$ cat src/rtl/rotemp_host_reader_if.sv
// Host-side bundle for the ring-oscillator temperature sensor reader: command request,
// the two serial lines and the result/status strobes.
interface rotemp_host_reader_if #(
    parameter int NBYTES = 3
) ();
    logic                start;
    logic [7:0]          cmd;
    logic                ser_rx;
    logic                ser_tx;
    logic                busy;
    logic [8*NBYTES-1:0] result;
    logic                result_valid;
    logic                frame_err;
    logic                timeout_err;

    modport master (
        input  start, cmd, ser_rx,
        output ser_tx, busy, result, result_valid, frame_err, timeout_err
    );

    modport slave (
        output start, cmd, ser_rx,
        input  ser_tx, busy, result, result_valid, frame_err, timeout_err
    );
endinterface

$ cat src/rtl/rotemp_host_reader.sv
// Serial master for the temperature sensor: sends one 8N1 command byte, then collects an
// NBYTES little-endian response into a word, reporting success, framing error or timeout.
module rotemp_host_reader #(
    parameter int CLK_FREQ    = 10000,
    parameter int BAUD        = 1000,
    parameter int NBYTES      = 3,
    parameter int TIMEOUT_CYC = 2000
) (
    input  logic                   clk,
    input  logic                   rst_n,
    rotemp_host_reader_if.master   bus
);
    localparam int DIV   = CLK_FREQ / BAUD;
    localparam int CNT_W = $clog2(DIV);
    localparam int TMO_W = $clog2(TIMEOUT_CYC);
    localparam int IDX_W = $clog2(NBYTES + 1);
    localparam int RW    = 8 * NBYTES;

    typedef enum logic [2:0] {S_IDLE, S_SEND, S_WAIT, S_RECV, S_DONE} state_e;

    state_e             state_q, state_d;
    logic               tx_q, tx_d;
    logic [8:0]         tx_shift_q, tx_shift_d;
    logic [3:0]         bit_cnt_q, bit_cnt_d;
    logic [CNT_W-1:0]   div_cnt_q, div_cnt_d;
    logic [TMO_W-1:0]   tmo_cnt_q, tmo_cnt_d;
    logic [IDX_W-1:0]   idx_q, idx_d;
    logic [1:0]         rx_sync_q, rx_sync_d;
    logic               rx_prev_q, rx_prev_d;
    logic [7:0]         rx_shift_q, rx_shift_d;
    logic [RW-1:0]      shadow_q, shadow_d;
    logic [RW-1:0]      result_q, result_d;
    logic               busy_q, busy_d;
    logic               result_valid_q, result_valid_d;
    logic               frame_err_q, frame_err_d;
    logic               timeout_err_q, timeout_err_d;

    logic               rx_s;
    logic               rx_fall;
    logic [CNT_W-1:0]   sample_at;

    assign rx_s    = rx_sync_q[1];
    assign rx_fall = rx_prev_q & ~rx_s;

    // NOTE: every register, including the shadow word, has a reset value so a reset
    // mid-transaction leaves no stale partial result and the line idles high at once.
    always_ff @(posedge clk or negedge rst_n) begin
        if (!rst_n) begin
            state_q        <= S_IDLE;
            tx_q           <= 1'b1;
            tx_shift_q     <= '0;
            bit_cnt_q      <= '0;
            div_cnt_q      <= '0;
            tmo_cnt_q      <= '0;
            idx_q          <= '0;
            rx_sync_q      <= 2'b11;
            rx_prev_q      <= 1'b1;
            rx_shift_q     <= '0;
            shadow_q       <= '0;
            result_q       <= '0;
            busy_q         <= 1'b0;
            result_valid_q <= 1'b0;
            frame_err_q    <= 1'b0;
            timeout_err_q  <= 1'b0;
        end else begin
            // NOTE: state updates use non-blocking assignments so all flops sample together.
            state_q        <= state_d;
            tx_q           <= tx_d;
            tx_shift_q     <= tx_shift_d;
            bit_cnt_q      <= bit_cnt_d;
            div_cnt_q      <= div_cnt_d;
            tmo_cnt_q      <= tmo_cnt_d;
            idx_q          <= idx_d;
            rx_sync_q      <= rx_sync_d;
            rx_prev_q      <= rx_prev_d;
            rx_shift_q     <= rx_shift_d;
            shadow_q       <= shadow_d;
            result_q       <= result_d;
            busy_q         <= busy_d;
            result_valid_q <= result_valid_d;
            frame_err_q    <= frame_err_d;
            timeout_err_q  <= timeout_err_d;
        end
    end

    always_comb begin
        // NOTE: defaults first so no path through the case leaves a signal unassigned (no latches).
        state_d        = state_q;
        tx_d           = tx_q;
        tx_shift_d     = tx_shift_q;
        bit_cnt_d      = bit_cnt_q;
        div_cnt_d      = div_cnt_q;
        tmo_cnt_d      = tmo_cnt_q;
        idx_d          = idx_q;
        rx_sync_d      = {rx_sync_q[0], bus.ser_rx};
        rx_prev_d      = rx_s;
        rx_shift_d     = rx_shift_q;
        shadow_d       = shadow_q;
        result_d       = result_q;
        busy_d         = busy_q;
        result_valid_d = 1'b0;
        frame_err_d    = 1'b0;
        timeout_err_d  = 1'b0;
        // First sample lands mid start bit, later ones a full bit apart.
        sample_at      = (bit_cnt_q == 4'd0) ? CNT_W'(DIV / 2 - 1) : CNT_W'(DIV - 1);

        case (state_q)
            S_IDLE: begin
                if (bus.start) begin
                    state_d    = S_SEND;
                    tx_d       = 1'b0;
                    tx_shift_d = {1'b1, bus.cmd};
                    bit_cnt_d  = '0;
                    div_cnt_d  = '0;
                    shadow_d   = '0;
                    busy_d     = 1'b1;
                end
            end
            S_SEND: begin
                if (div_cnt_q == CNT_W'(DIV - 1)) begin
                    div_cnt_d = '0;
                    if (bit_cnt_q == 4'd9) begin
                        tx_d      = 1'b1;
                        state_d   = S_WAIT;
                        idx_d     = '0;
                        tmo_cnt_d = '0;
                    end else begin
                        tx_d       = tx_shift_q[0];
                        tx_shift_d = {1'b1, tx_shift_q[8:1]};
                        bit_cnt_d  = bit_cnt_q + 4'd1;
                    end
                end else begin
                    div_cnt_d = div_cnt_q + CNT_W'(1);
                end
            end
            S_WAIT: begin
                if (rx_fall) begin
                    state_d   = S_RECV;
                    tmo_cnt_d = '0;
                    div_cnt_d = '0;
                    bit_cnt_d = '0;
                end else if (tmo_cnt_q == TMO_W'(TIMEOUT_CYC - 1)) begin
                    timeout_err_d = 1'b1;
                    busy_d        = 1'b0;
                    state_d       = S_IDLE;
                end else begin
                    tmo_cnt_d = tmo_cnt_q + TMO_W'(1);
                end
            end
            S_RECV: begin
                if (div_cnt_q == sample_at) begin
                    div_cnt_d = '0;
                    bit_cnt_d = bit_cnt_q + 4'd1;
                    if (bit_cnt_q == 4'd0) begin
                        if (rx_s) begin
                            frame_err_d = 1'b1;
                            state_d     = S_WAIT;
                        end
                    end else if (bit_cnt_q == 4'd9) begin
                        if (rx_s) begin
                            shadow_d[8*idx_q +: 8] = rx_shift_q;
                            idx_d   = idx_q + IDX_W'(1);
                            state_d = (idx_q == IDX_W'(NBYTES - 1)) ? S_DONE : S_WAIT;
                        end else begin
                            frame_err_d = 1'b1;
                            busy_d      = 1'b0;
                            state_d     = S_IDLE;
                        end
                    end else begin
                        rx_shift_d = {rx_s, rx_shift_q[7:1]};
                    end
                end else begin
                    div_cnt_d = div_cnt_q + CNT_W'(1);
                end
            end
            S_DONE: begin
                result_d       = shadow_q;
                result_valid_d = 1'b1;
                busy_d         = 1'b0;
                state_d        = S_IDLE;
            end
            default: state_d = S_IDLE;
        endcase
    end

    assign bus.ser_tx       = tx_q;
    assign bus.busy         = busy_q;
    assign bus.result       = result_q;
    assign bus.result_valid = result_valid_q;
    assign bus.frame_err    = frame_err_q;
    assign bus.timeout_err  = timeout_err_q;
endmodule

$ cat src/flat_wrapper.sv
// flat-port wrapper written by rule: the top's interface ports become plain ports
module rotemp_host_reader_flat 
#(
    parameter int CLK_FREQ    = 10000,
    parameter int BAUD        = 1000,
    parameter int NBYTES      = 3,
    parameter int TIMEOUT_CYC = 2000
)
  (clk, rst_n, bus_start, bus_cmd, bus_ser_rx, bus_ser_tx, bus_busy, bus_result, bus_result_valid, bus_frame_err, bus_timeout_err);
  rotemp_host_reader_if #(.NBYTES(NBYTES)) bus_i ();
  input  logic clk;
  input  logic rst_n;
  input wire logic [$bits(bus_i.start)-1:0] bus_start;
  input wire logic [$bits(bus_i.cmd)-1:0] bus_cmd;
  input wire logic [$bits(bus_i.ser_rx)-1:0] bus_ser_rx;
  output wire logic [$bits(bus_i.ser_tx)-1:0] bus_ser_tx;
  output wire logic [$bits(bus_i.busy)-1:0] bus_busy;
  output wire logic [$bits(bus_i.result)-1:0] bus_result;
  output wire logic [$bits(bus_i.result_valid)-1:0] bus_result_valid;
  output wire logic [$bits(bus_i.frame_err)-1:0] bus_frame_err;
  output wire logic [$bits(bus_i.timeout_err)-1:0] bus_timeout_err;
  assign bus_i.start = bus_start;
  assign bus_i.cmd = bus_cmd;
  assign bus_i.ser_rx = bus_ser_rx;
  assign bus_ser_tx = bus_i.ser_tx;
  assign bus_busy = bus_i.busy;
  assign bus_result = bus_i.result;
  assign bus_result_valid = bus_i.result_valid;
  assign bus_frame_err = bus_i.frame_err;
  assign bus_timeout_err = bus_i.timeout_err;
  rotemp_host_reader #(.CLK_FREQ(CLK_FREQ), .BAUD(BAUD), .NBYTES(NBYTES), .TIMEOUT_CYC(TIMEOUT_CYC)) u_core (.clk(clk), .rst_n(rst_n), .bus(bus_i));
endmodule
$ cat config.mk
export PLATFORM = ihp-sg13g2
export DESIGN_NAME = rotemp_host_reader_flat
export DESIGN_NICKNAME = d
export VERILOG_FILES = /design/src/rtl/rotemp_host_reader_if.sv /design/src/rtl/rotemp_host_reader.sv /design/src/flat_wrapper.sv
export SDC_FILE = /design/constraint.sdc
export NUM_CORES = 1
export LEC_CHECK = 0
export ABC_AREA = 1
export BUFFER_PORTS_ARGS = -buffer_cell sg13g2_buf_2
export CAP_MARGIN = 0
export CORE_ASPECT_RATIO = 1.1
export CORE_MARGIN = 20
export CORE_UTILIZATION = 40
export CTS_BUF_LIST = sg13g2_buf_8
export DETAILED_ROUTE_END_ITERATION = 16
export MAX_ROUTING_LAYER = Metal4
export PLACE_DENSITY_LB_ADDON = 0.1
export SYNTH_ARGS = -nofsm -noshare
export SYNTH_HDL_FRONTEND = slang
export SYNTH_SLANG_ARGS = --single-unit
$ cat constraint.sdc
create_clock -name clk -period 2.85 [get_ports clk]
set_input_delay 0 -clock clk [delete_from_list [all_inputs] [get_ports clk]]
set_output_delay 0 -clock clk [all_outputs]
set_load 0.05 [all_outputs]
$ cat ihp-sg13g2_excerpts/config.mk
# Some lines of ihp-sg13g2/config.mk
# A value set with ?= is a default, which the design's own settings replace.
export DONT_USE_CELLS += \
sg13g2_lgcp_1 \
sg13g2_sighold \
sg13g2_slgcp_1 \
sg13g2_dfrbp_2
export MIN_ROUTING_LAYER    ?= Metal2
export MAX_ROUTING_LAYER    ?= Metal5
$ cat ihp-sg13g2_excerpts/tech.lef
# Some lines of ihp-sg13g2/lef/sg13g2_tech.lef
LAYER Metal2
  TYPE ROUTING ;
  DIRECTION VERTICAL ;
  PITCH 0.48 ;
  WIDTH 0.20 ;
END Metal2
LAYER Metal3
  TYPE ROUTING ;
  DIRECTION HORIZONTAL ;
  PITCH 0.42 ;
  WIDTH 0.20 ;
END Metal3
LAYER Metal4
  TYPE ROUTING ;
  DIRECTION VERTICAL ;
  PITCH 0.48 ;
  WIDTH 0.20 ;
END Metal4
LAYER Metal5
  TYPE ROUTING ;
  DIRECTION HORIZONTAL ;
  PITCH 0.42 ;
  WIDTH 0.20 ;
END Metal5
# Some lines of ihp-sg13g2/lef/sg13g2_stdcell.lef
SITE CoreSite
  CLASS CORE ;
  SIZE 0.48 BY 3.78 ;
END CoreSite
$ cat ihp-sg13g2_excerpts/setRC.tcl
# Some lines of ihp-sg13g2/setRC.tcl
# kohm/um and pF/um, for estimates until the routed wires are extracted.
set_layer_rc -layer Metal2 -resistance 2.53519E-03 -capacitance 1.69121E-04
set_layer_rc -layer Metal3 -resistance 1.54329E-03 -capacitance 1.82832E-04
set_layer_rc -layer Metal4 -resistance 6.31424E-04 -capacitance 1.66454E-04
set_layer_rc -layer Metal5 -resistance 6.84051E-04 -capacitance 8.57431E-05
set_wire_rc -signal -resistance 2.07259E-03 -capacitance 1.73072E-04
set_wire_rc -clock -resistance 2.48603E-03 -capacitance 1.44812E-04
$ cat ihp-sg13g2_excerpts/cells.lib
/* Excerpt of the cell library that the flow read, with its values unchanged. Cells: for some kinds
   of gate, the type with the most instances after synthesis of the first run. It also covers part
   of the worst setup path after layout of the first run. Some of that path's arcs have their delay
   table, with only the index points near the path's slews and loads. The other tables are samples,
   cut to their first index points. Everything else is left out. */
/* ihp-sg13g2/lib/sg13g2_stdcell_typ_1p20V_25C.lib */
library (sg13g2_stdcell_typ_1p20V_25C) {
  delay_model : table_lookup;
  capacitive_load_unit (1,pf);
  leakage_power_unit : "1pW";
  time_unit : "1ns";
  voltage_unit : "1V";
  nom_temperature : 25;
  nom_voltage : 1.2;
  operating_conditions (sg13g2_stdcell_typ_1p20V_25C) {
    process : 1;
    temperature : 25;
    voltage : 1.2;
  }
  lu_table_template (TIMING_DELAY_7x7ds1) {
    variable_1 : input_net_transition;
    variable_2 : total_output_net_capacitance;
  }
  power_lut_template (passive_POWER_7x1ds1) {
    variable_1 : input_transition_time;
  }
  cell (sg13g2_buf_1) {
    area : 7.2576;
    pin (X) {
      direction : "output";
      function : "A";
      timing () {
        related_pin : "A";
        timing_sense : positive_unate;
        timing_type : combinational;
        cell_rise (TIMING_DELAY_7x7ds1) {
          index_1 ("0.0966, 0.174, 0.3294");
          index_2 ("0.001, 0.0234, 0.039");
          values ( \
            "0.0829743, 0.149228, 0.192875", \
            "0.103788, 0.170779, 0.214343", \
            "0.132908, 0.202704, 0.246186" \
          );
        }
      }
    }
    pin (A) {
      direction : "input";
      capacitance : 0.00226339;
      rise_capacitance : 0.00229273;
      fall_capacitance : 0.00223405;
    }
  }
  cell (sg13g2_dfrbpq_1) {
    area : 48.9888;
    cell_leakage_power : 510.516;
    pin (Q) {
      direction : "output";
      function : "IQ";
      timing () {
        related_pin : "CLK";
        timing_sense : non_unate;
        timing_type : rising_edge;
        cell_fall (TIMING_DELAY_7x7ds1) {
          index_1 ("0.0186, 0.0966");
          index_2 ("0.0234, 0.039");
          values ( \
            "0.209118, 0.243731", \
            "0.246853, 0.281603" \
          );
        }
      }
    }
    pin (CLK) {
      direction : "input";
      capacitance : 0.00276968;
      rise_capacitance : 0.00296935;
      fall_capacitance : 0.00253673;
      internal_power () {
        rise_power (passive_POWER_7x1ds1) {
          index_1 ("0.0186, 0.0966, 0.174");
          values ( \
            "0.0110468, 0.0106605, 0.0106869" \
          );
        }
      }
    }
    pin (D) {
      direction : "input";
      capacitance : 0.00141962;
      rise_capacitance : 0.00140953;
      fall_capacitance : 0.00142972;
    }
    pin (RESET_B) {
      direction : "input";
      capacitance : 0.00508666;
      rise_capacitance : 0.00509659;
      fall_capacitance : 0.00507838;
    }
    ff (IQ,IQN) {
      clear : "RESET_B'";
      clocked_on : "CLK";
      next_state : "D";
    }
  }
  cell (sg13g2_inv_1) {
    area : 5.4432;
    cell_leakage_power : 63.0032;
    pin (Y) {
      direction : "output";
      function : "!(A)";
    }
    pin (A) {
      direction : "input";
      capacitance : 0.00286745;
      rise_capacitance : 0.0029192;
      fall_capacitance : 0.00281571;
    }
  }
  cell (sg13g2_nand2_1) {
    area : 7.2576;
    cell_leakage_power : 81.2456;
    pin (Y) {
      direction : "output";
      function : "!(A*B)";
      timing () {
        related_pin : "A";
        timing_sense : negative_unate;
        timing_type : combinational;
        cell_rise (TIMING_DELAY_7x7ds1) {
          index_1 ("0.3294, 0.6408, 1.263");
          index_2 ("0.001, 0.0234, 0.039");
          values ( \
            "0.0673349, 0.215685, 0.278617", \
            "0.0822709, 0.29173, 0.37664", \
            "0.0964593, 0.388683, 0.511224" \
          );
        }
      }
    }
    pin (A) {
      direction : "input";
      capacitance : 0.00288593;
      rise_capacitance : 0.00292764;
      fall_capacitance : 0.00284422;
    }
    pin (B) {
      direction : "input";
      capacitance : 0.00297812;
      rise_capacitance : 0.00309603;
      fall_capacitance : 0.0028602;
    }
  }
  cell (sg13g2_nor2_1) {
    area : 7.2576;
    cell_leakage_power : 82.9235;
    pin (Y) {
      direction : "output";
      function : "!(A+B)";
    }
    pin (A) {
      direction : "input";
      capacitance : 0.00304068;
      rise_capacitance : 0.00301218;
      fall_capacitance : 0.00306918;
    }
    pin (B) {
      direction : "input";
      capacitance : 0.00291906;
      rise_capacitance : 0.00299277;
      fall_capacitance : 0.00284534;
    }
  }
  cell (sg13g2_nor2_2) {
    area : 10.8864;
    pin (Y) {
      direction : "output";
      function : "!(A+B)";
      timing () {
        related_pin : "B";
        timing_sense : negative_unate;
        timing_type : combinational;
        cell_rise (TIMING_DELAY_7x7ds1) {
          index_1 ("0.0966, 0.174");
          index_2 ("0.001, 0.0234, 0.039");
          values ( \
            "0.0515849, 0.133242, 0.179925", \
            "0.062146, 0.161613, 0.212425" \
          );
        }
      }
    }
    pin (A) {
      direction : "input";
      capacitance : 0.00580332;
      rise_capacitance : 0.0057576;
      fall_capacitance : 0.00584904;
    }
    pin (B) {
      direction : "input";
      capacitance : 0.00560432;
      rise_capacitance : 0.00575112;
      fall_capacitance : 0.00545751;
    }
  }
  cell (sg13g2_o21ai_1) {
    area : 9.072;
    cell_leakage_power : 126.64;
    pin (Y) {
      direction : "output";
      function : "!((A1+A2)*B1)";
    }
    pin (A1) {
      direction : "input";
      capacitance : 0.00337155;
      rise_capacitance : 0.00346418;
      fall_capacitance : 0.00327892;
    }
    pin (A2) {
      direction : "input";
      capacitance : 0.0033406;
      rise_capacitance : 0.00352754;
      fall_capacitance : 0.00315366;
    }
    pin (B1) {
      direction : "input";
      capacitance : 0.00320963;
      rise_capacitance : 0.00329962;
      fall_capacitance : 0.00311964;
    }
  }
}
# == Yosys cells after proc, flatten, opt, wreduce, memory -nomap -nowiden ==
# Cells that the tools add are included.
# totals
input_bits,12
wordCells,137
output_inout_bits,29
regBits,97
# classes
bitwise_logic,4
addsub,5
n_eq_ne,25
shift,2
n_reduce_logical,18
muxes,67
# ops
op,n
$mux 24,5
$pmux 24 s2,1
$mux 11,4
$neg 5->34,1
$shift 8x34->24 const A,1
$shiftx 8x34->24,1
$mux 3,11
$mux 4,8
$pmux 4 s4,2
$mux 9,3
$bwmux 24,1
$pmux 11 s2,1
$mux 1,20
$pmux 9 s2,1
$ne 2x1->1 const B,7
$reduce_and 7->1,2
$mux 2,6
$pmux 3 s4,1
$reduce_and 4->1,3
$reduce_and 6->1,2
$add 11x1->11 const B,1
$eq 11x11->1 const B,1
$ne 2x2->1 const B,5
$add 4x1->4 const B,2
20 further kinds,31

# == Longest topological paths before layout ==
# Gate-level depths: netlist of the first run.
# depth
ltp_word,8
depth_mapped,10
ltp_nobuf,10

# == Worst setup path before layout of the first run ==
# No wires, ideal clock.
# synth_path
path_kind,reg-to-reg
from,register u_core.state_q[2]
to,register u_core.shadow_q[10]
path_stages_with_launch,9
period_less_slack_ns,1.240
setup_slack_ns,1.610
t_arrival_ns,1.120
setup_time_ns,0.120
required_ns,2.730
n_path_buf,1
cell_sequence,dfrbpq_1 > nor2_2 > nand2_2 > nor2_2 > nor2b_1 > nor3_2 > buf_1 > nand4_1 > nand2_1
# synth_between
elab_chain_cells,3
elab_cells_between_ends,10
cone_classes,eq/ne: 6; mux: 1; reduce/logical: 3
# synth_rtl
element,line_no,rtl
"start, declared",rotemp_host_reader.sv:21,"state_e state_q, state_d;"
"start signal, assigned",rotemp_host_reader.sv:67,state_q <= state_d;
$eq 3x2->1 / $logic_not 3->1 (equally long branches),rotemp_host_reader.sv:107,case (state_q)
$ne 2x1->1 (no line) (tied with other cells),--,
$reduce_and 6->1 (no line),--,
"end signal, assigned",rotemp_host_reader.sv:77,shadow_q <= shadow_d;
"end, declared",rotemp_host_reader.sv:31,"logic [RW-1:0] shadow_q, shadow_d;"
# Several ways; a longest one is shown, not always the timed one.
# A chain may end at the register's enable or synchronous reset.

# == Worst setup path after layout of the first run ==
# layout_path
from,register u_core.state_q[2]
to,register u_core.shadow_q[20]
# Same word-level chain as after synthesis.

# == Cells and area after synthesis of the first run, for the excerpt's cell types ==
# synth_cell_usage
cell_type,n,total_area_um2
nand2_1,100,725.8
dfrbpq_1,97,4751.9
o21ai_1,47,426.4
nor2_1,44,319.3
inv_1,43,234.1
buf_1,13,94.3
nor2_2,2,21.8
other types (18),127,1482.3
total,473,8055.9

# == Cell delays on the worst setup path of the routed design of the first run ==
# Extracted parasitics: loads include the wires, and delays are computed at the effective capacitance, not at the whole load.
# layout_path_start
path_kind,reg-to-reg
launch_clk_at_ns,0.2336
# layout_arcs
cell_type,arc,edge_in_out,input_wire_delay_ns,input_transition_ns,load_cap_pF,arc_delay_ns
dfrbpq_1,CLK -> Q,rise -> fall,0.0000,0.0363,0.0334,0.2398
nor2_2,A -> Y,fall -> rise,0.0001,0.1077,0.0272,0.1516
nand2_2,A -> Y,rise -> fall,0.0002,0.1297,0.0305,0.1380
nor2_2,B -> Y,fall -> rise,0.0005,0.1173,0.0219,0.1349
nor2b_1,A -> Y,rise -> fall,0.0001,0.1191,0.0067,0.0677
nor3_2,C -> Y,fall -> rise,0.0001,0.0451,0.0369,0.2177
buf_1,A -> X,rise -> rise,0.0004,0.2576,0.0223,0.1844
nand4_1,C -> Y,rise -> fall,0.0002,0.1004,0.0412,0.4279
nand2_1,A -> Y,fall -> rise,0.0013,0.4681,0.0044,0.1008
nand2_1,B -> Y,rise -> fall,0.0000,0.0943,0.0033,0.0697
# layout_path_end
t_arrival_ns,1.9691
required_ns,2.9671
setup_slack_ns,0.9980

==> flow_summary_export.csv, run 1 <==
group,metric,value,unit
run_status,status,"finished with violations",
run_status,violations,"max-fanout violations",
clock_network,htree_levels,4,
sta,setup_viol,0,
min_path,min_path_cells,4,
worst_setup_path,worst_r2r_startpoint,"u_core.state_q[2]",
worst_setup_path,arrival,1.97,ns
power_and_ir_drop,powerDensity,404,nW/um^2
worst_setup_path,ff2ff_path_depth,9,
die,initial_utilization,0.416,
synthesis,syn_nets,485,
power_and_ir_drop,cell_internal_pwr,0.00272,W
worst_setup_path,critical-path-max-stage-delay,0.43,ns
cells_and_area,syn_to_final_growth,12.9,%
place,io_buffers,40,
synthesis,synth.area.top_cells,"dfrbpq_1 59%, nand2_1 9.0%, mux2_1 5.4%",
synthesis,ys_seq_elements,97,
detailed_routing,metal2_length,7290,um
place,place_congestion,0.612,
sta,tightest_slew,0.468,ns
sta,skew,0.00957,ns
worst_setup_path,required,2.97,ns
power_and_ir_drop,ir_drop,4.96,mV
synthesis,yosysSeqAreaShare,0.590,
power_and_ir_drop,clkPwrFrac,0.217,
grt,antenna_found_initial,0,
die,die_h,189,um
sta,hold_viol,0,
cells_and_area,drive_gt1_frac,0.116,
clock_network,cts.sinks,97,
sta,relSlewSlack,0.813,
run,drv_cap,0,
power_and_ir_drop,switching_power,0.000950,W
detailed_routing,wl_per_cell,23.5,um
power_and_ir_drop,swShare,0.259,
synthesis,yosys.area.top_type_share,0.590,
cells_and_area,diodes,0,
worst_setup_path,worst-setup-path-type,"flop to flop",
grt,grt_overflow_total,0,
die,rows,38,
sta,rsz0062_at_grt,"no",
clock_network,cts_buffer_depth,2,
clock_network,cts-buffers-inserted,17,
cells_and_area,nets,568,
min_path,hp-start,"bus_cmd[6]",
synthesis,syn-cell-area,8060,um^2
synthesis,yosysWarnings,1,
die,coreArea,19400,um^2
detailed_routing,drc,0,
detailed_routing,dr.pass1.iters,4,
clock_network,cts_tree,"done",
detailed_routing,vias,3420,
min_path,hold_path.class,"input pin to flop",
place,dp_hpwl,10200,um
grt,grt_pass1_wl,21800,um
grt,track_usage,0.0789,
worst_setup_path,cp_max_fo,8,
die,dieArea,33100,um^2
detailed_routing,route.metal3.wl,5930,um
synthesis,ys_types,25,
clock_network,root_buffer,"buf_8",
detailed_routing,drt_iter0_markers,152,
sta,fmax,540,MHz
clock_network,cts.reportedPaths.clkPinSlew,0.04,ns
die,io_pins,41,
sta,period_minus_slack,1.85,ns
sta,drv_fanout,1,
worst_setup_path,rrSetupSlack,1.0,ns
worst_setup_path,cp-end-kind,"flop",
synthesis,syn_inst,473,
detailed_routing,ant_nets,0,
min_path,whs_endpoint,"u_core.tx_shift_q[6]",
detailed_routing,routed-wl-metal4,181,um
power_and_ir_drop,combinationalPowerShare,0.209,
synthesis,synth_area_leader_cell,"dfrbpq_1",
clock_network,cts_resized,0,
worst_setup_path,worst_r2r_endpoint,"u_core.shadow_q[20]",
sta,post-route-period-util,0.650,
worst_setup_path,slowest_stage,"nand4_1",
die,die_w,175,um
power_and_ir_drop,total_power,0.00367,W
worst_setup_path,crit_chain,"nor2_2 > nand2_2 > nor2_2 > nor2b_1 > nor3_2 > buf_1 > nand4_1 > nand2_1 > nand2_1",
worst_setup_path,cp-start-kind,"flop",
die,num_tap_cells,0,
clock_network,clock_latency,0.23,ns
sta,slew_violations,0,
power_and_ir_drop,p_leak,682,nW
grt,grt_pass1_vias,3492,
grt,grt_max_degree,17,
detailed_routing,via_per_inst,6.01,
power_and_ir_drop,p_seq_frac,0.574,
detailed_routing,wirelength,13400,um
sta,final.setup.tns,0,ns
synthesis,syn_area_per_cell,17.0,um^2
-- cells in the final DEF, fill, tap and decap left out, types with 3 or more instances in the layout --
cell / count
inv_1: 58
buf_8: 17
dlygate4sd3_1: 3
nand3b_1: 5
nor3_1: 11
nor2b_1: 4
nand4_1: 28
buf_1: 39
nand2b_1: 12
nand2_1: 100
dfrbpq_1: 97
o21ai_1: 47
nand3_1: 10
nor2_1: 44
a21oi_1: 16
mux2_1: 24
buf_2: 40
-- layout make-up --
cell class	count	area, um^2
fill	1153	10300
clock inverter	15	81.6
timing repair buffer	82	695
sequential	97	4750
inverter	44	241
clock buffer	17	401
multi-input combinational	314	2920
-- flip-flops by register name, indices dropped and copies added (netlist names) --
signal                   count
u_core.bus.result           24
u_core.shadow_q             24
u_core.tmo_cnt_q            11
u_core.tx_shift_q            9
u_core.rx_shift_q            8
u_core.bit_cnt_q             4
u_core.div_cnt_q             4
u_core.state_q               3
u_core.idx_q                 2
u_core.rx_sync_q             2
u_core.bus.busy              1
u_core.bus.frame_err         1
u_core.bus.result_valid      1
u_core.bus.ser_tx            1
u_core.bus.timeout_err       1
u_core.rx_prev_q             1
-- metrics by stage --
stage	hold slack, ns	setup WS [ns]	cells	cell area, um^2	utilization
6_report	0.0272	0.998	569	9090	0.469
3_3_place_gp	0.112	1.14	534	8560	0.442
4_1_cts	0.00823	1.03	569	9090	0.469
3_5_place_dp	0.117	1.04	534	8560	0.442
2_1_floorplan	0.0508	1.61	473	8060	-
5_1_grt	0.0383	0.855	569	9090	0.469
-- power by group through the flow --
stage	registers [W]	logic [W]	clock network [W]
after floorplan	0.00212	0.000563	0
after global placement	0.00212	0.000756	0
after detailed placement	0.00212	0.000764	0
after CTS	0.00211	0.000767	0.000823
after global routing	0.00212	0.000873	0.000870
final	0.00211	0.000769	0.000796
-- critical path, delay by kind of cell, from the launching register on --
| kind | cells | cell delay [ns] |
|---|---|---|
| DFF | 1 | 0.24 |
| buffers and inverters | 1 | 0.18 |
| and+or+nand+nor | 8 | 1.31 |
-- kinds of logic after synthesis --
logic type             after synthesis  synth area share
AO/OA/AOI/OAI                       66            0.0754
flip-flops                          97             0.590
multiplexers                        24            0.0541
buffers and inverters               62            0.0473
AND/OR/NAND/NOR                    224             0.233
-- worst max path at each step --
stage                      startpoint             endpoint  slack, ns  cells after the start
CTS                 u_core.state_q[2]  u_core.shadow_q[19]       1.03                      9
global placement    u_core.state_q[2]   u_core.shadow_q[2]       1.14                      9
finish              u_core.state_q[2]  u_core.shadow_q[20]        1.0                      9
detailed placement  u_core.state_q[2]  u_core.shadow_q[23]       1.04                      9
global route        u_core.state_q[2]  u_core.shadow_q[20]       0.86                      9
floorplan           u_core.state_q[2]  u_core.shadow_q[10]       1.61                      8
-- cell usage after synthesis --
| cell | number |
|---|---|
| nand2_1 | 100 |
| nand3_1 | 10 |
| a21oi_2 | 1 |
| nor3_2 | 2 |
| nor2_1 | 44 |
| inv_1 | 43 |
| inv_2 | 1 |
| mux2_1 | 24 |
| a21oi_1 | 16 |
| nor4_2 | 1 |
| nor2b_1 | 4 |
| nand2b_1 | 12 |
| a22oi_1 | 2 |
| o21ai_1 | 47 |
| nor2_2 | 2 |
| and2_1 | 1 |
| and3_1 | 1 |
| nor4_1 | 1 |
| nand4_1 | 28 |
| nand2_2 | 2 |
| buf_1 | 13 |
| dfrbpq_1 | 97 |
| buf_2 | 5 |
| nand3b_1 | 5 |
| nor3_1 | 11 |
-- per-layer routing --
layer / up-vias / track usage / part of all wire
Metal4: 0 / 0 / 0.014
Metal5: - / - / 0
Metal1: 1830 / - / -
Metal2: 1544 / 0.143 / 0.54
Metal3: 46 / 0.0905 / 0.44
-- what timing repair did --
action / 4_1_cts / 5_1_grt
hold buffers: 3 / 0
setup buffers: 0 / 0
hold endpoints to repair: 5 / 0
Note: power is estimated with default switching activity, not from simulation.
==> run 2: changes to the inputs <==
--- a/config.mk
+++ b/config.mk
@@ -5,7 +5,7 @@
 export SDC_FILE = /design/constraint.sdc
 export NUM_CORES = 1
 export LEC_CHECK = 0
-export ABC_AREA = 1
+export ABC_AREA = 0
 export BUFFER_PORTS_ARGS = -buffer_cell sg13g2_buf_2
 export CAP_MARGIN = 0
 export CORE_ASPECT_RATIO = 1.1
==> constraint.sdc (replaced) <==
create_clock -name clk -period 1.9 [get_ports clk]
set_input_delay 0 -clock clk [delete_from_list [all_inputs] [get_ports clk]]
set_output_delay 0 -clock clk [all_outputs]
set_load 0.05 [all_outputs]
==> flow_summary_export.csv, run 2 <==
group,metric,value,unit
grt,grt_pass1_vias,3497,
worst_setup_path,cp-start-kind,"flop",
sta,fmax,701,MHz
sta,post-route-period-util,0.751,
sta,holdWs,0.0484,ns
clock_network,clock_latency,0.24,ns
synthesis,syn-cell-area,8520,um^2
grt,gr-usage-metal2,0.137,
worst_setup_path,cp_max_fo,8,
synthesis,syn_inst,450,
min_path,whs_endpoint,"u_core.tx_shift_q[3]",
min_path,hold_path.class,"input pin to flop",
synthesis,yosysSeqAreaShare,0.558,
clock_network,cts-buffers-inserted,17,
grt,grt_pass1_wl,21600,um
worst_setup_path,ff2ff_path_depth,6,
sta,tightest_slew,0.405,ns
cells_and_area,drive_gt1_frac,0.130,
power_and_ir_drop,p_leak,741,nW
synthesis,syn_area_per_cell,18.9,um^2
die,io_pins,41,
cells_and_area,stdcell_count,531,
die,coreArea,20500,um^2
clock_network,cts.reportedPaths.clkPinSlew,0.03,ns
detailed_routing,dr.pass1.iters,4,
worst_setup_path,worst-setup-path-type,"flop to flop",
grt,grt_overflow_total,0,
run_status,violations,"max-fanout violations",
cells_and_area,final_cell_mix,"97 x dfrbpq_1, 53 x inv_1, 52 x mux2_1, 49 x o21ai_1, 43 x nand2_1",
cells_and_area,nets,530,
grt,metal4_usage,0,
place,io_buffers,40,
sta,final.setup.tns,0,ns
worst_setup_path,rrSetupSlack,0.47,ns
power_and_ir_drop,switching_power,0.000552,W
die,die_h,193,um
place,pre_cts_ws,0.469,ns
grt,track_usage,0.0757,
clock_network,cts_buffer_depth,2,
clock_network,root_buffer,"buf_8",
sta,setup_viol,0,
synthesis,synth.area.top_cells,"dfrbpq_1 56%, mux2_1 11%, o21ai_1 5.2%",
clock_network,cts.sinks,97,
die,num_tap_cells,0,
synthesis,ys_types,30,
synthesis,yosysWarnings,1,
grt,antenna_found_initial,0,
sta,skew,0.0135,ns
synthesis,synth_area_leader_cell,"dfrbpq_1",
sta,relSlewSlack,0.839,
worst_setup_path,arrival,1.54,ns
worst_setup_path,worst_r2r_startpoint,"u_core.div_cnt_q[0]",
synthesis,yosys-top-cells-count,"97 x dfrbpq_1, 52 x mux2_1, 49 x o21ai_1",
detailed_routing,wirelength,13700,um
sta,slew_violations,0,
die,rows,39,
worst_setup_path,required,2.01,ns
power_and_ir_drop,ir_drop,5.21,mV
place,place_congestion,0.569,
min_path,hp-start,"bus_cmd[3]",
grt,grt_util_metal3,0.0867,
grt,grt_max_degree,17,
place,dp_hpwl,10300,um
detailed_routing,ant_nets,0,
sta,period_minus_slack,1.43,ns
grt,grt.busiest_layer,"Metal2",
sta,rsz0062_at_grt,"no",
detailed_routing,via_per_inst,6.23,
synthesis,ys_seq_elements,97,
power_and_ir_drop,swShare,0.141,
power_and_ir_drop,p_seq_frac,0.681,
run_status,status,"finished with violations",
detailed_routing,drt_iter0_markers,138,
sta,fin_ws,0.473,ns
cells_and_area,diodes,0,
power_and_ir_drop,clkPwrFrac,0.306,
cells_and_area,fin_area,9310,um^2
cells_and_area,syn_to_final_growth,9.24,%
sta,drv_fanout,1,
synthesis,yosys.area.top_type_share,0.558,
detailed_routing,wl_per_cell,25.7,um
min_path,min_path_cells,3,
worst_setup_path,worst_r2r_endpoint,"u_core.tx_shift_q[7]",
die,initial_utilization,0.417,
power_and_ir_drop,powerDensity,419,nW/um^2
detailed_routing,drc,0,
power_and_ir_drop,cell_internal_pwr,0.00335,W
detailed_routing,vias,3308,
die,die_w,179,um
clock_network,cts_tree,"done",
power_and_ir_drop,combinationalPowerShare,0.013,
synthesis,syn_nets,462,
synthesis,synth-main-ff-cell,"dfrbpq_1",
run,drv_cap,0,
die,dieArea,34600,um^2
synthesis,synth_most_common_cell,"dfrbpq_1",
place,dpl_cell_area,8790,um^2
clock_network,htree_levels,4,
worst_setup_path,cp-end-kind,"flop",
place,numPlacedInstances,497,
clock_network,postCtsSetupBuffers,0,
sta,hold_viol,0,
cells_and_area,layout_commonest_cell,"dfrbpq_1",
[run 2: cell count changes after synthesis, moves of 5 or more]
cell,previous run,this run
buf_4,0,8
buf_2,5,14
nor4_1,1,6
a21o_1,0,12
nand4_1,28,11
nand2_1,100,43
inv_1,43,38
nor2_1,44,11
nand3_1,10,15
mux2_1,24,52
and2_1,1,12
a21oi_1,16,11
[run 2: logic make-up after synthesis]
group | Yosys count | synth area share
AND/OR/NAND/NOR | 150 | 0.168
flip-flops | 97 | 0.558
multiplexers | 52 | 0.111
buffers and inverters | 72 | 0.0720
AO/OA/AOI/OAI | 79 | 0.0915
[run 2: worst max-delay path by stage]
stage | to | startpoint | slack [ns]
after global routing | u_core.tx_shift_q[7] | u_core.div_cnt_q[0] | 0.36
after detailed placement | u_core.tx_shift_q[2] | u_core.div_cnt_q[0] | 0.47
after floorplan | u_core.idx_q[1] | u_core.bit_cnt_q[1] | 0.69
after CTS | u_core.tx_shift_q[6] | u_core.div_cnt_q[0] | 0.47
final | u_core.tx_shift_q[7] | u_core.div_cnt_q[0] | 0.47
after global placement | u_core.tx_shift_q[7] | u_core.div_cnt_q[0] | 0.52
[run 2: what timing repair did]
item	in CTS	in global routing
resized for setup	0	0
hold endpoints to repair	1	2
endpoints found under the setup margin	0	0
hold buffers	1	1
[run 2: power by group through the flow]
stage | Clock [W] | Combinational [W] | Sequential [W]
after CTS | 0.00124 | 0.0000504 | 0.00266
after detailed placement | 0 | 0.0000490 | 0.00268
final | 0.00120 | 0.0000496 | 0.00266
after global routing | 0.00131 | 0.0000556 | 0.00265
after global placement | 0 | 0.0000483 | 0.00268
after floorplan | 0 | 0.00000525 | 0.00269
[run 2: worst max-delay path, stage by stage (launching register included)]
cell and delay [ns]:
dfrbpq_1 0.25, nor2b_2 0.18, and2_1 0.20, nand3_1 0.11, a21oi_1 0.12, buf_1 0.23, mux2_1 0.21
[run 2: final cells by class]
| class | instances | area [um^2] |
|---|---|---|
| sequential | 97 | 4750 |
| timing repair buffer | 83 | 711 |
| fill | 1210 | 11100 |
| inverter | 38 | 207 |
| clock buffer | 17 | 401 |
| multi-input combinational | 281 | 3160 |
| clock inverter | 15 | 81.6 |
[run 2: routing by layer]
layer / vias up / wire length, um / part of all wire
Metal1: 1771 / - / -
Metal5: - / 0 / 0
Metal4: 0 / 204 / 0.015
Metal3: 50 / 5830 / 0.43
Metal2: 1487 / 7620 / 0.56
[run 2: through the flow]
| stage | total power, W | utilization |
|---|---|---|
| after floorplan | 0.00269 | - |
| after global placement | 0.00273 | 0.430 |
| after detailed placement | 0.00273 | 0.430 |
| after CTS | 0.00395 | 0.454 |
| after global routing | 0.00402 | 0.455 |
| final | 0.00390 | 0.455 |
